### src/rtl/pbus_seq.sv
// -----------------------------------------------------------------------------
// pbus_seq -- P-bus line sequencer
//
// Purpose:
//   Free-running phase counter that splits every video line into 32 base slots
//   (B = PHASE >> (CNT_W-5)). From B it generates the P-bus strobes and loads
//   PBUS_OUT with the address or palette word belonging to each bus slot. All
//   outputs are registered. They are decoded from the *next* phase value, so
//   each output is valid in the same cycle as the PHASE value it describes.
//
// Parameter:
//   CNT_W        phase counter width (>= 5); line = 2^CNT_W clocks
//
// Configuration macro:
//   PBUS_SEQ_L0_EN  defined   -> L0 function present (slot B=3, nVCS, L0_DATA)
//                   undefined -> slot B=3 absent, nVCS = 1, L0_DATA = 0
//
// Ports:
//   CLK_24M        in   sole clock, rising edge
//   nRESET         in   asynchronous active-low reset
//   RESYNC         in   synchronous phase restart (next PHASE = 0)
//   FIX_ROM_ADDR   in   [16:0] fix layer ROM address
//   FIX_PAL        in   [3:0]  fix layer palette
//   SPR_ROM_ADDR   in   [24:0] sprite ROM address
//   SPR_PAL        in   [7:0]  sprite palette
//   SPR_XPOS       in   [7:0]  sprite X position
//   L0_ROM_ADDR    in   [15:0] L0 ROM address
//   PBUS_IN        in   [7:0]  PBUS[23:16] readback
//   PBUS_OUT       out  [23:0] P-bus drive value
//   PBUS_OE_U      out  drive enable for PBUS[23:16]
//   PCK1, PCK2     out  P-bus latch clocks
//   LOAD, S1H1, S2H1 out  line timing strobes
//   nVCS           out  L0 ROM chip select (active low)
//   L0_DATA        out  [7:0] captured L0 readback byte
//   PHASE          out  [CNT_W-1:0] current phase
// -----------------------------------------------------------------------------
module pbus_seq #(
  parameter int CNT_W = 5
) (
  input  logic             CLK_24M,
  input  logic             nRESET,
  input  logic             RESYNC,
  input  logic [16:0]      FIX_ROM_ADDR,
  input  logic [3:0]       FIX_PAL,
  input  logic [24:0]      SPR_ROM_ADDR,
  input  logic [7:0]       SPR_PAL,
  input  logic [7:0]       SPR_XPOS,
  input  logic [15:0]      L0_ROM_ADDR,
  input  logic [7:0]       PBUS_IN,
  output logic [23:0]      PBUS_OUT,
  output logic             PBUS_OE_U,
  output logic             PCK1,
  output logic             PCK2,
  output logic             LOAD,
  output logic             S1H1,
  output logic             S2H1,
  output logic             nVCS,
  output logic [7:0]       L0_DATA,
  output logic [CNT_W-1:0] PHASE
);

  // Number of low phase bits below the base slot.
  localparam int SUB_W     = CNT_W - 5;
  localparam int NUM_SLOTS = 6;
  // Base slots that load PBUS_OUT; index 1 (B=3) is the L0 slot.
  localparam logic [4:0] SLOT_B [NUM_SLOTS] = '{5'd0, 5'd3, 5'd13, 5'd16, 5'd19, 5'd29};

  logic [CNT_W-1:0]     phase_reg, phase_next;
  logic [4:0]           b_reg, b_next;
  logic                 first_next;   // next phase is the first phase of its slot
  logic                 last_reg;     // current phase is the last phase of its slot
  logic [NUM_SLOTS-1:0] slot_hit;

  logic [23:0] pbus_reg, pbus_next;
  logic        oe_reg, oe_next;
  logic        pck1_reg, pck1_next;
  logic        pck2_reg, pck2_next;
  logic        load_reg, load_next;
  logic        s1h1_reg, s1h1_next;
  logic        s2h1_reg, s2h1_next;

  // RESYNC wins over the increment, including at the wrap point.
  assign phase_next = RESYNC ? '0 : phase_reg + CNT_W'(1);
  assign b_next     = phase_next[CNT_W-1 -: 5];
  assign b_reg      = phase_reg[CNT_W-1 -: 5];

  generate
    if (SUB_W == 0) begin : g_nosub
      assign first_next = 1'b1;
      assign last_reg   = 1'b1;
    end else begin : g_sub
      assign first_next = (phase_next[SUB_W-1:0] == '0);
      assign last_reg   = &phase_reg[SUB_W-1:0];
    end
  endgenerate

  // Slot entry strobes. A restart lands on slot 0 directly, so slots
  // jumped over never see their entry phase and never load.
  generate
    for (genvar gi = 0; gi < NUM_SLOTS; gi++) begin : g_slot
      assign slot_hit[gi] = first_next && (b_next == SLOT_B[gi]);
    end
  endgenerate

  // Strobe decode of the next slot.
  always_comb begin
    pck1_next = (b_next <= 5'd1);
    pck2_next = (b_next == 5'd16) || (b_next == 5'd17);
    load_next = ((b_next >= 5'd13) && (b_next <= 5'd16)) ||
                (b_next >= 5'd29) || (b_next == 5'd0);
    s1h1_next = b_next[3];
    s2h1_next = ~b_next[4];
  end

  // Bus word selection; the slots are mutually exclusive, so the order of
  // these tests does not matter.
  always_comb begin
    pbus_next = pbus_reg;
    oe_next   = oe_reg;
    if (slot_hit[0]) begin
      pbus_next = {SPR_ROM_ADDR[24:21], SPR_ROM_ADDR[3:0], SPR_ROM_ADDR[20:5]};
      oe_next   = 1'b1;
    end
`ifdef PBUS_SEQ_L0_EN
    if (slot_hit[1]) begin
      pbus_next = {8'h00, L0_ROM_ADDR};
      oe_next   = 1'b0;   // upper byte is read back from the L0 ROM
    end
`endif
    if (slot_hit[2]) begin
      pbus_next = {SPR_PAL, SPR_XPOS, 8'h00};
      oe_next   = 1'b1;
    end
    if (slot_hit[3]) begin
      pbus_next = {8'h00, FIX_ROM_ADDR[4], FIX_ROM_ADDR[2:0], FIX_ROM_ADDR[16:5]};
      oe_next   = 1'b1;
    end
    if (slot_hit[4]) begin
      pbus_next = 24'hFF0000;
      oe_next   = 1'b1;
    end
    if (slot_hit[5]) begin
      pbus_next = {4'h0, FIX_PAL, 16'h0000};
      oe_next   = 1'b1;
    end
  end

  // Reset parks the counter on the last phase so the first edge after
  // release lands on phase 0 and runs the full slot-0 decode.
  always_ff @(posedge CLK_24M or negedge nRESET) begin
    if (!nRESET) begin
      phase_reg <= '1;
      pbus_reg  <= '0;
      oe_reg    <= 1'b1;
      pck1_reg  <= 1'b0;
      pck2_reg  <= 1'b0;
      load_reg  <= 1'b0;
      s1h1_reg  <= 1'b0;
      s2h1_reg  <= 1'b0;
    end else begin
      phase_reg <= phase_next;
      pbus_reg  <= pbus_next;
      oe_reg    <= oe_next;
      pck1_reg  <= pck1_next;
      pck2_reg  <= pck2_next;
      load_reg  <= load_next;
      s1h1_reg  <= s1h1_next;
      s2h1_reg  <= s2h1_next;
    end
  end

`ifdef PBUS_SEQ_L0_EN
  logic       nvcs_reg, nvcs_next;
  logic [7:0] l0_reg;

  assign nvcs_next = !((b_next >= 5'd3) && (b_next <= 5'd12));

  // L0 byte is taken on the edge that leaves the last phase of slot 12,
  // whether that edge increments or restarts the line.
  always_ff @(posedge CLK_24M or negedge nRESET) begin
    if (!nRESET) begin
      nvcs_reg <= 1'b1;
      l0_reg   <= '0;
    end else begin
      nvcs_reg <= nvcs_next;
      if ((b_reg == 5'd12) && last_reg) begin
        l0_reg <= PBUS_IN;
      end
    end
  end

  assign nVCS    = nvcs_reg;
  assign L0_DATA = l0_reg;
`else
  assign nVCS    = 1'b1;
  assign L0_DATA = '0;

  logic unused_l0;
  assign unused_l0 = ^{L0_ROM_ADDR, PBUS_IN, slot_hit[1], b_reg, last_reg};
`endif

  // Bit 3 of the fix address is not part of any bus word.
  logic unused_fix;
  assign unused_fix = FIX_ROM_ADDR[3];

  assign PHASE     = phase_reg;
  assign PBUS_OUT  = pbus_reg;
  assign PBUS_OE_U = oe_reg;
  assign PCK1      = pck1_reg;
  assign PCK2      = pck2_reg;
  assign LOAD      = load_reg;
  assign S1H1      = s1h1_reg;
  assign S2H1      = s2h1_reg;

endmodule
### config.mk
export PLATFORM = ihp-sg13g2
export DESIGN_NAME = pbus_seq
export DESIGN_NICKNAME = d
export VERILOG_FILES = /design/src/rtl/pbus_seq.sv
export SDC_FILE = /design/constraint.sdc
export NUM_CORES = 1
export LEC_CHECK = 0
export BUFFER_PORTS_ARGS = -buffer_cell sg13g2_buf_2
export CAP_MARGIN = 15
export CORE_MARGIN = 20
export CORE_UTILIZATION = 41
export CTS_CLUSTER_DIAMETER = 120
export CTS_CLUSTER_SIZE = 7
export DETAILED_ROUTE_END_ITERATION = 10
export PLACE_DENSITY = 0.84
export RECOVER_POWER = 25
export SLEW_MARGIN = 0
export SYNTH_ARGS = -nofsm -noshare
export SYNTH_HDL_FRONTEND = slang
export SYNTH_SLANG_ARGS = --single-unit
export TNS_END_PERCENT = 10
### constraint.sdc
create_clock -name CLK_24M -period 1 [get_ports CLK_24M]
set_input_delay 0.2 -clock CLK_24M [delete_from_list [all_inputs] [get_ports CLK_24M]]
set_output_delay 0.2 -clock CLK_24M [all_outputs]
set_load 0.02 [all_outputs]
Word level (Yosys, flattened, before mapping)
Index checks and enable logic that the tools add are counted.

Add/subtract/negate cells: 1. $lt $le $gt $ge: 4. Eq/ne operators: 5. Multiplexer cells: 11. Bitwise operators: 1. Reductions and logical operators: 6.

Operators with widths (number): $mux 24 (5); $eq 5x5->1 const B (4); $add 5x1->5 const B (1); $eq 5x4->1 const B (1); $ge 5x4->1 const B (1); $ge 5x5->1 const B (1); $le 5x1->1 const B (1); $le 5x5->1 const B (1); $logic_not 5->1 (1); $mux 1 (5); $mux 5 (1); $reduce_bool 5->1 (1); $logic_or 1x1->1 (3); $logic_and 1x1->1 (1); $not 1->1 (1).

Bits in registers: 35. Input port bits: 89. Output and inout bits: 44. Logic and storage cells: 36.

Logic depth before layout (Yosys ltp)
Gate-level depths: netlist of the first run.

Depth in word-level cells: 8. Mapped depth: 8. Mapped depth without buffers: 4.

Worst setup path after synthesis of the first run
No wires, ideal clock.

Path kind: reg-to-reg. Start: register phase_reg[2] (netlist: PHASE[2]). End: register pbus_reg[16] (netlist: PBUS_OUT[16]). Setup time: 0.138 ns. Arrival: 0.871 ns. Required time: 0.862 ns. Setup slack: -0.009 ns. Stages on the path, launching flop included: 6. Buffers on the path: 1. Period minus slack after synthesis: 1.009 ns. Cells stage by stage: dfrbpq_1 > or2_1 > buf_4 > nor4_2 > a22oi_1 > a221oi_1.

Longest elaborated chain between the ends: 7. Elaborated cells between the ends (all ways): 12. Classes of those cells: add/sub (1); eq/ne (4); mux (5); reduce/logical (2).

RTL lines: start: declaration (line 68) `logic [CNT_W-1:0] phase_reg, phase_next;`; start signal: assignment (line 161) `phase_reg <= phase_next;`; $add 5x1->5 * (line 83) `assign phase_next = RESYNC ? '0 : phase_reg + CNT_W'(1);`; $mux 5 * (line 83); $eq 5x4->1 (line 101) `assign slot_hit[gi] = first_next && (b_next == SLOT_B[gi]);`; $mux 24 (line 130) `if (slot_hit[2]) begin`; $mux 24 (line 134) `if (slot_hit[3]) begin`; $mux 24 (line 138) `if (slot_hit[4]) begin`; $mux 24 (line 142) `if (slot_hit[5]) begin`; end signal: assignment (line 162) `pbus_reg <= pbus_next;`; end: declaration (line 74) `logic [23:0] pbus_reg, pbus_next;`.

Mark *: on every way between the ends. The rest lies on a longest branch, timed or not. A chain may end at the register's enable or synchronous reset.

Worst setup path in the final report of the first run
Start: register phase_reg[1] (netlist: PHASE[1]). End: register pbus_reg[20] (netlist: PBUS_OUT[20]).

The elaborated chain is that of the path after synthesis.

==> reports/metrics.yaml, run 1 <==
ctsHoldBuffers: 0
status: "finished, violations left"
r2r_slack_ns: -0.10
drt_first_pass_iters: 4
synth_top_cell_by_area: "dfrbpq_1"
via_per_inst: 5.78
dp_hpwl_um: 8170
drv_fanout: 0
wl_per_cell_um: 27.4
max_freq_mhz: 905
path_clk_slew_ns: 0.04
n_fill_cell: 423
grt-ovfl-total: 0
grt_pass1_wl_um: 14900
required_ns: 1.09
rows: 23
synth.area.mux_share_pct: 0
crit_start: "PHASE[1]"
yosys-top-cells-area: "dfrbpq_1 (48%), a221oi_1 (8.3%), o21ai_1 (6.8%), nand3_1 (5.5%), and2_1 (3.9%)"
drt-total-wl_um: 10300
cts_sinks: 34
numPortBuffers: 96
endpoint_kind: "register"
finalPower_uw: 3100
drive_above_1_share_pct: 39.6
fin_skew_ns: 0.00666
use_metal3_pct: 11.9
ys_ff_latch: 34
worst_pin_slew_ns: 0.238
ys_top_cells_by_count: "dfrbpq_1 (34), o21ai_1 (26), nand3_1 (21)"
critical_path.startpoint_type: "register"
finish.utilization_pct: 62.2
yosys.area_share.simple_pct: 19.5
syn_area_per_cell_um2: 16.3
vias: 2172
regArea_mm2: 0.00167
start_util_pct: 43.6
clockBufferDepth: 2
cts_tree: "done"
insertion_delay_ns: 0.23
grt_max_degree: 9
synth_cell_types: 26
synth-compound-area-share_pct: 20.4
grt_use_total_pct: 7.88
crit_arrival_ns: 1.20
synth_warnings: 1
leakage_uw: 0.226
fin_crit_ns: 1.10
cts-htree-levels: 3
grt_pass1_vias: 2183
diodes: 0
globalRoutemetal2Util_pct: 20.7
synth_comb_area_leader: "compound AO/OA/AOI/OAI gates"
synth_top_area_share_pct: 47.7
dieArea_mm2: 0.0175
cp-endpoint: "PBUS_OUT[20]"
grtUsagemetal4_pct: 0
coreArea_mm2: 0.00801
synthToLayoutAreaGrowth_pct: 42.5
num_io_pins: 133
final_nets: 461
slew_headroom_pct: 90.5
path_max_fanout: 5
min_path_type: "input port to register"
power.density_mw_per_mm2: 622
yosysMostFrequentCell: "dfrbpq_1"
synthCells: 215
busiest_layer: "Metal2"
post-route-period-util_pct: 110
setup-violations-final: 24
syn_area_mm2: 0.00349
final.setup.worst_slack_ns: -0.104
violations: "negative setup slack"
rr_startpoint: "PHASE[1]"
cap_violations: 0
r2r_cells: 7
worstReg2RegEnd: "PBUS_OUT[20]"
hold_depth: 3
postRouteAntennaNets: 0
critPathKind: "register to register"
drtIter0Drc: 123
finalHoldViolations: 0
ys_seq_area_share_pct: 47.7
numCtsBuffers: 9
drc_errors: 0
ir_worst_vdd_uv: 6300
die_w_um: 132
finalMaxSlewViolations: 0
multi_input_area_mm2: 0.00145
clockRootBuffer: "buf_4"
grt_antenna_before_repair: 0
place_congestion: 0.576
die_h_um: 132
rsz0062_at_grt: "true"
synthFlopType: "dfrbpq_1"
synth_xor_area_share_pct: 0.831
pre_cts_ws_ns: -0.133
tap_cells: 0
-- worst max-delay path: stages (launching register included) --
cell and delay [ns]:
dfrbpq_2 0.22, xnor2_1 0.14, buf_1 0.11, a21oi_2 0.09
buf_2 0.12, buf_1 0.09, a221oi_1 0.12, a221oi_1 0.07
-- layer usage --
| metal | wire length, um | up-vias |
|---|---|---|
| Metal1 | - | 1101 |
| Metal2 | 5390 | 983 |
| Metal3 | 4440 | 88 |
| Metal4 | 461 | 0 |
| Metal5 | 0 | - |
-- kinds of logic (layout without fill, tap and decap cells) --
kind of cell	Yosys count	in the layout
simple gates	72	72
flops	34	34
buf+inv	42	195
other cells	2	10
compound gates	63	63
xor+xnor	2	2
-- worst min path at each step --
stage | to | start | slack, ns
after floorplan | LOAD | nRESET | 0.30
after global placement | PBUS_OUT[14] | PBUS_OUT[14] | 0.28
after detailed placement | PBUS_OUT[8] | PBUS_OUT[8] | 0.28
after CTS | PBUS_OUT[16] | SPR_ROM_ADDR[0] | 0.14
after global routing | PBUS_OUT[16] | SPR_ROM_ADDR[0] | 0.14
final | PBUS_OUT[16] | SPR_ROM_ADDR[0] | 0.15
-- flip-flops by register name (all words and copies together), names as in the netlist --
name,flops
LOAD,1
S2H1,1
PBUS_OUT,24
PCK2,1
S1H1,1
PHASE,5
PCK1,1
-- timing repair --
| action | 4_1_cts | 5_1_grt |
|---|---|---|
| setup buffers | 13 | 2 |
| pin swaps | 7 | 12 |
| endpoints found under the setup margin | 25 | 30 |
| resized for setup | 14 | 20 |
-- cell usage in the layout (no fill, tap or decap) --
master / synthesis / final
nand4_1: 1 / 1
or2_1: 3 / 3
or2_2: 1 / 1
inv_1: 14 / 19
tiehi: 1 / 2
o21ai_1: 26 / 26
buf_1: 15 / 44
buf_4: 5 / 11
nand3b_1: 8 / 8
or3_1: 1 / 1
buf_8: 4 / 7
nand3_1: 21 / 21
nor2b_1: 2 / 1
nand2_2: 0 / 2
xnor2_1: 2 / 2
dfrbpq_1: 34 / 29
buf_2: 4 / 113
inv_2: 0 / 1
tielo: 1 / 8
nor2_1: 9 / 7
nand2_1: 9 / 7
a21oi_2: 1 / 2
nor2_2: 0 / 2
and2_2: 0 / 2
a21oi_1: 2 / 1
nor2b_2: 0 / 1
a22oi_1: 12 / 12
a21o_1: 2 / 2
and2_1: 15 / 13
a221oi_1: 20 / 20
nor4_2: 2 / 2
dfrbpq_2: 0 / 5
-- where the power goes --
group / internal [uW] / total, uW / switching, uW
logic: 221 / 480 / 259
registers: 1900 / 1940 / 36.5
clock network: 347 / 682 / 334
-- metrics by stage --
| stage | TNS, ns | hold WS (ns) | instance area, um2 | instances |
|---|---|---|---|---|
| floorplan | -0.0107 | 0.297 | 3560 | 223 |
| global route | -2.12 | 0.143 | 4980 | 376 |
| finish | -0.868 | 0.154 | 4980 | 376 |
| global placement | -1.32 | 0.276 | 4600 | 348 |
| CTS | -0.257 | 0.144 | 4900 | 376 |
| detailed placement | -2.16 | 0.280 | 4600 | 348 |
-- final cells by class --
type | count | area share [%]
flip-flops and latches | 34 | 33.6
inverters | 14 | 1.57
repair buffers | 166 | 30.9
clock buffers | 9 | 2.62
tie cells | 10 | 1.46
clock inverters | 6 | 0.656
multi-input cells | 137 | 29.2
Note: power is estimated with default switching activity, not from simulation.
==> run 2: changes to the inputs <==
- CELL_PAD_IN_SITES_DETAIL_PLACEMENT: not set -> 1
- CELL_PAD_IN_SITES_GLOBAL_PLACEMENT: not set -> 2
- CORE_UTILIZATION: 41 -> 23
- PLACE_DENSITY: 0.84 -> 0.82
==> reports/metrics.yaml, run 2 (synthesis gave the netlist of run 1 again) <==
violations: "negative setup slack"
final_common_cell: "buf_2"
cts-htree-levels: 3  # unchanged
synthToLayoutAreaGrowth_pct: 42.4
clockBufferDepth: 2  # unchanged
coreArea_mm2: 0.0144  # +80%
wl_metal3_um: 4850  # +9.2%
critPathKind: "register to register"
pre_cts_ws_ns: -0.185  # -0.0519 ns
drc_errors: 0  # unchanged
via_per_inst: 5.59  # -3.3%
layoutNonFillerInstCount: 363  # -3.5%
combinationalPowerShare_pct: 14.9  # -0.6 points
p_int_uw: 2460  # -0.16%
final.setup.worst_slack_ns: -0.0341  # +0.0703 ns
netSwitchingFraction_pct: 20.4  # +0.10 points
dp_cells: 343  # -1.4%
dieArea_mm2: 0.0267  # +52%
min_path_type: "input port to register"
grt-ovfl-total: 0  # unchanged
path_max_fanout: 8  # +3
n_fill_cell: 1078  # +150%
largest_reg_flops: 24  # unchanged
endpoint_kind: "register"
fin_crit_ns: 1.03  # -0.0703 ns
die_h_um: 163  # +23%
place_congestion: 0.531  # -7.9%
r2r_cells: 6  # -1
finalMaxSlewViolations: 0  # unchanged
rsz0062_at_grt: "true"
required_ns: 1.09  # about the same
cap_violations: 0  # unchanged
grt_use_total_pct: 5.66  # -2.2 points
post-route-period-util_pct: 103  # -7.0 points
critPathTopFamily: "compound AO/OA/AOI/OAI gates"
vias: 2028  # -6.6%
start_util_pct: 24.3  # -19 points
crit_start: "PHASE[1]"
finalHoldViolations: 0  # unchanged
leakage_uw: 0.585  # +160%
numPortBuffers: 96  # unchanged
drv_fanout: 0  # unchanged
power.density_mw_per_mm2: 622  # about the same
fin_skew_ns: 0.00260  # -0.00406 ns
r2r_slack_ns: -0.03  # +0.07 ns
drt_first_pass_iters: 4  # unchanged
crit_path_max_incr_delay_ns: 0.22  # about the same
path_clk_slew_ns: 0.04  # about the same
grt_max_degree: 9  # unchanged
slew_headroom_pct: 89.9  # -0.57 points
path_depth: 6  # -1
insertion_delay_ns: 0.23  # about the same
drive_above_1_share_pct: 41.9  # +2.2 points
ir_worst_vdd_uv: 5740  # -8.8%
ctsHoldBuffers: 0  # unchanged
highest_layer: "Metal4"
cts_tree: "done"
slowest_stage: "dfrbpq_2"
diodes: 0  # unchanged
final_nets: 448  # -2.8%
num_io_pins: 133  # unchanged
final_cell_mix: "buf_2 (108), dfrbpq_1 (29), buf_1 (27), o21ai_1 (26), nand3_1 (21)"
numCtsBuffers: 9  # unchanged
wl_metal4_um: 145  # -69%
dp_hpwl_um: 9220  # +13%
switchingPower_uw: 633  # +0.50%
worst_pin_slew_ns: 0.252  # +0.0142 ns
crit_top_cell: "o21ai_1"
grt_pass1_vias: 2285  # +4.7%
wl_metal2_um: 6070  # +13%
wl_per_cell_um: 30.5  # +11%
drtIter0Drc: 112  # -8.9%
path_cells: "buf_2 > or2_2 > a21oi_2 > buf_8 > o21ai_1 > o21ai_1"
fin_hold_ws_ns: 0.147  # -0.00755 ns
grt_pass1_wl_um: 16100  # +7.9%
p_seq_share_pct: 62.6  # about the same
die_w_um: 163  # +23%
p_clk_share_pct: 22.5  # +0.5 points
crit_buf_inv: 2  # -1
cts_sinks: 34  # unchanged
hold_depth: 3  # unchanged
max_freq_mhz: 967  # +6.8%
status: "finished, violations left"
rr_startpoint: "PHASE[1]"
rows: 31  # +35%
finish.utilization_pct: 34.6  # -28 points
clockRootBuffer: "buf_4"
tap_cells: 0  # unchanged
crit_arrival_ns: 1.13  # -0.07 ns
critical_path.startpoint_type: "register"
setup-violations-final: 7  # -71%
hold_start: "SPR_ROM_ADDR[2]"
drt-total-wl_um: 11100  # +7.5%
grt_antenna_before_repair: 0  # unchanged
postRouteAntennaNets: 0  # unchanged
## run 2: changes by cell type in the layout (fill, tap and decap cells not counted)
cell | previous run | this run
buf_1 | 44 | 27
buf_2 | 113 | 108
buf_4 | 11 | 16
buf_8 | 7 | 11
nand2_1 | 7 | 8
nand2_2 | 2 | 1
## run 2: worst paths after layout
| path | to |
|---|---|
| max in group asynchronous | PCK1 |
| max reg2reg | PBUS_OUT[14] |
| min | PBUS_OUT[18] |
| max | PBUS_OUT[14] |
| min reg2reg | PBUS_OUT[1] |
| min in group asynchronous | PBUS_OUT[18] |
## run 2: routing by layer
metal   vias up  GRT usage [%]
Metal5        -              0
Metal4        0         0.0689
Metal3       26           9.17
Metal2      928           14.0
Metal1     1074              -
## run 2: metrics by stage
step                      total power (uW)  cell area, um2  setup TNS, ns
after global routing                  3230            4980          -1.70
after global placement                2400            4690          -2.40
after detailed placement              2410            4690          -3.31
after CTS                             3130            4940         -0.211
after floorplan                       2170            3560        -0.0107
final                                 3100            4980         -0.168
## run 2: cell type report
| type | count | area (um2) | area share [%] |
|---|---|---|---|
| multi-input combinational | 137 | 1450 | 29.1 |
| tie | 10 | 72.6 | 1.46 |
| timing repair buffer | 153 | 1540 | 30.9 |
| clock buffer | 9 | 131 | 2.63 |
| clock inverter | 6 | 32.7 | 0.656 |
| sequential | 34 | 1670 | 33.7 |
| inverter | 14 | 78.0 | 1.57 |
## run 2: timing repair
item                                    CTS  global route
setup buffers                             3             2
endpoints found under the setup margin   25            25
resized for setup                        18             6
pin swaps                                 9            20
## run 2: worst min-delay path, stage by stage
cell and delay (ns):
buf_2 0.06, nand2_1 0.03, a221oi_1 0.06
## run 2: power groups by stage
| stage | clock, uW | sequential (uW) | combinational (uW) |
|---|---|---|---|
| 6_report | 698 | 1940 | 461 |
| 5_1_grt | 778 | 1940 | 505 |
| 4_1_cts | 730 | 1940 | 465 |
| 3_5_place_dp | 0 | 1950 | 459 |
| 3_3_place_gp | 0 | 1950 | 449 |
| 2_1_floorplan | 0 | 2000 | 166 |
==> run 3: changes to the inputs <==
- ABC_AREA: not set -> 1
- PLACE_DENSITY: 0.82 -> 0.83
==> reports/metrics.yaml, run 3 <==
crit_start: "PHASE[0]"
largest_reg_flops: 24  # unchanged
violations: "negative setup slack"
max_freq_mhz: 715  # -26%
drc_errors: 0  # unchanged
grt_antenna_before_repair: 0  # unchanged
drt_first_pass_iters: 4  # unchanged
syn_area_mm2: 0.00392  # +12%
clockBufferDepth: 2  # unchanged
drv_fanout: 0  # unchanged
synth_top_cell_by_area: "dfrbpq_1"
via_per_inst: 4.83  # -14%
grt-ovfl-total: 0  # unchanged
required_ns: 1.11  # +0.02 ns
path_max_fanout: 5  # -3
min_path_type: "input port to register"
final_nets: 567  # +27%
grt_max_degree: 9  # unchanged
grt_use_total_pct: 5.58  # -0.080 points
dp_hpwl_um: 10000  # +8.7%
rsz0062_at_grt: "true"
drtIter0Drc: 76  # -32%
endpoint_kind: "register"
setup-violations-final: 26  # +19
ys_ff_latch: 34  # unchanged
yosysMostFrequentCell: "nand2_1"
grt_pass1_wl_um: 17700  # +10%
drive_above_1_share_pct: 40.0  # -1.9 points
vias: 2333  # +15%
start_util_pct: 24.2  # -0.083 points
ys_top_cells_by_count: "nand2_1 (104), dfrbpq_1 (34), nor2_1 (28)"
syn_area_per_cell_um2: 12.9  # -21%
critPathKind: "register to register"
cap_violations: 0  # unchanged
cts_sinks: 34  # unchanged
wl_metal2_um: 6470  # +6.5%
crit_arrival_ns: 1.51  # +0.38 ns
r2r_cells: 13  # +7
die_w_um: 171  # +4.5%
wl_metal4_um: 159  # +9.7%
crit_top_cell: "nand2_2"
rr_startpoint: "PHASE[0]"
wl_metal3_um: 5490  # +13%
ctsHoldBuffers: 0  # unchanged
synth_cell_types: 24  # -7.7%
tap_cells: 0  # unchanged
ys_seq_area_share_pct: 42.4  # -5.2 points
die_h_um: 171  # +4.5%
r2r_slack_ns: -0.40  # -0.36 ns
synth_warnings: 1  # unchanged
n_fill_cell: 1283  # +19%
status: "finished, violations left"
ir_worst_vdd_uv: 4860  # -15%
final_cell_mix: "buf_2 (111), nand2_1 (93), buf_1 (48), dfrbpq_1 (32), inv_1 (29)"
crit_path_max_incr_delay_ns: 0.20  # -0.02 ns
power.density_mw_per_mm2: 549  # -12%
dieArea_mm2: 0.0291  # +9.2%
worst_pin_slew_ns: 0.235  # -0.0169 ns
worstReg2RegEnd: "PBUS_OUT[7]"
fin_skew_ns: 0.00595  # +0.00336 ns
synthFlopType: "dfrbpq_1"
synth_top_area_share_pct: 42.4  # -5.2 points
yosys-top-cells-area: "dfrbpq_1 (42%), nand2_1 (19%), nand3_1 (6.2%), nor2_1 (5.2%), a21oi_1 (3.9%)"
path_cells: "nor2_2 > nand3_1 > buf_2 > nand2_2 > nand2_2 > buf_1 > nand2_2 > buf_4 > buf_4 > a21oi_1 > nor2_1 > nand2_1 > nand2_1"
path_clk_slew_ns: 0.04  # about the same
cts-htree-levels: 3  # unchanged
finalMaxSlewViolations: 0  # unchanged
slowest_stage: "dfrbpq_2"
place_congestion: 0.534  # +0.68%
fin_crit_ns: 1.40  # +0.365 ns
num_io_pins: 133  # unchanged
final.setup.worst_slack_ns: -0.399  # -0.365 ns
slew_headroom_pct: 90.6  # +0.68 points
cp-endpoint: "PBUS_OUT[7]"
coreArea_mm2: 0.0162  # +13%
synthToLayoutAreaGrowth_pct: 46.0
numPortBuffers: 96  # unchanged
postRouteAntennaNets: 0  # unchanged
numCtsBuffers: 9  # unchanged
grt_pass1_vias: 2695  # +18%
finish.utilization_pct: 35.3  # +0.76 points
drt-total-wl_um: 12100  # +9.5%
diodes: 0  # unchanged
synthCells: 305  # +42%
finalHoldViolations: 0  # unchanged
rows: 33  # +6.5%
final_common_cell: "buf_2"
insertion_delay_ns: 0.23  # about the same
cts_tree: "done"
wl_per_cell_um: 25.1  # -18%
clockRootBuffer: "buf_4"
critical_path.startpoint_type: "register"
post-route-period-util_pct: 140  # +36 points
leakage_uw: 0.636  # +8.8%
setup_tns_ns: -8.82  # -8.65 ns
==> run 3: layout make-up <==
class	count	area (um2)	share of cell area, %
clock buffer	10	138	2.41
tie	10	72.6	1.27
sequential	34	1670	29.1
inverter	30	183	3.20
clock inverter	6	32.7	0.570
multi-input combinational	217	1880	32.8
timing repair buffer	176	1750	30.6
==> run 3: power breakdown <==
| group | switching [uW] | internal, uW |
|---|---|---|
| registers | 33.8 | 1900 |
| logic | 263 | 236 |
| clock network | 351 | 359 |
==> run 3: cells by family after synthesis <==
kind of cell,after synthesis,share of synthesized area (%)
AND/OR/NAND/NOR,197,41.0
buffers and inverters,52,11.5
flip-flops,34,42.4
AO/OA/AOI/OAI,20,4.72
other,2,0.370
==> run 3: metrics by stage <==
step | power (uW) | hold WS [ns] | worst slack [ns] | cells | instance area [um2]
after detailed placement | 2440 | 0.284 | -0.345 | 455 | 5270
after global placement | 2420 | 0.282 | -0.280 | 455 | 5270
after global routing | 3290 | 0.235 | -0.507 | 483 | 5730
final | 3150 | 0.240 | -0.399 | 483 | 5730
after floorplan | 2180 | 0.291 | -0.235 | 313 | 4010
after CTS | 3170 | 0.227 | -0.334 | 477 | 5560
==> run 3: worst min path at each step <==
stage                     startpoint      endpoint  depth (start not counted)
CTS                       FIX_PAL[1]  PBUS_OUT[17]                          5
floorplan                   PHASE[0]      PHASE[0]                          1
global placement        PBUS_OUT[11]  PBUS_OUT[11]                          2
global route        FIX_ROM_ADDR[12]   PBUS_OUT[7]                          5
detailed placement       PBUS_OUT[6]   PBUS_OUT[6]                          2
finish                    FIX_PAL[2]  PBUS_OUT[18]                          5
==> run 3: repair_timing <==
item                                    CTS  global route
gates cloned                              0             0
pin swaps                                17            15
hold endpoints to repair                  0             0
resized for setup                        15            27
endpoints found under the setup margin   26            27
setup buffers                             6             6
==> run 3: metal layers <==
layer / vias to the layer above / part of all wire [%] / global-route usage [%]
Metal1: 1288 / - / -
Metal2: 1026 / 53 / 13.5
Metal3: 19 / 45 / 9.21
Metal4: 0 / 1.3 / 0.0632
Metal5: - / 0 / 0
==> run 3: critical path, delay by kind of cell (launching register included) <==
family                 cells  cell delay [ns]
AOI/OAI and AO/OA          1             0.07
buffers and inverters      4             0.44
DFF                        1             0.20
and+or+nand+nor            8             0.56
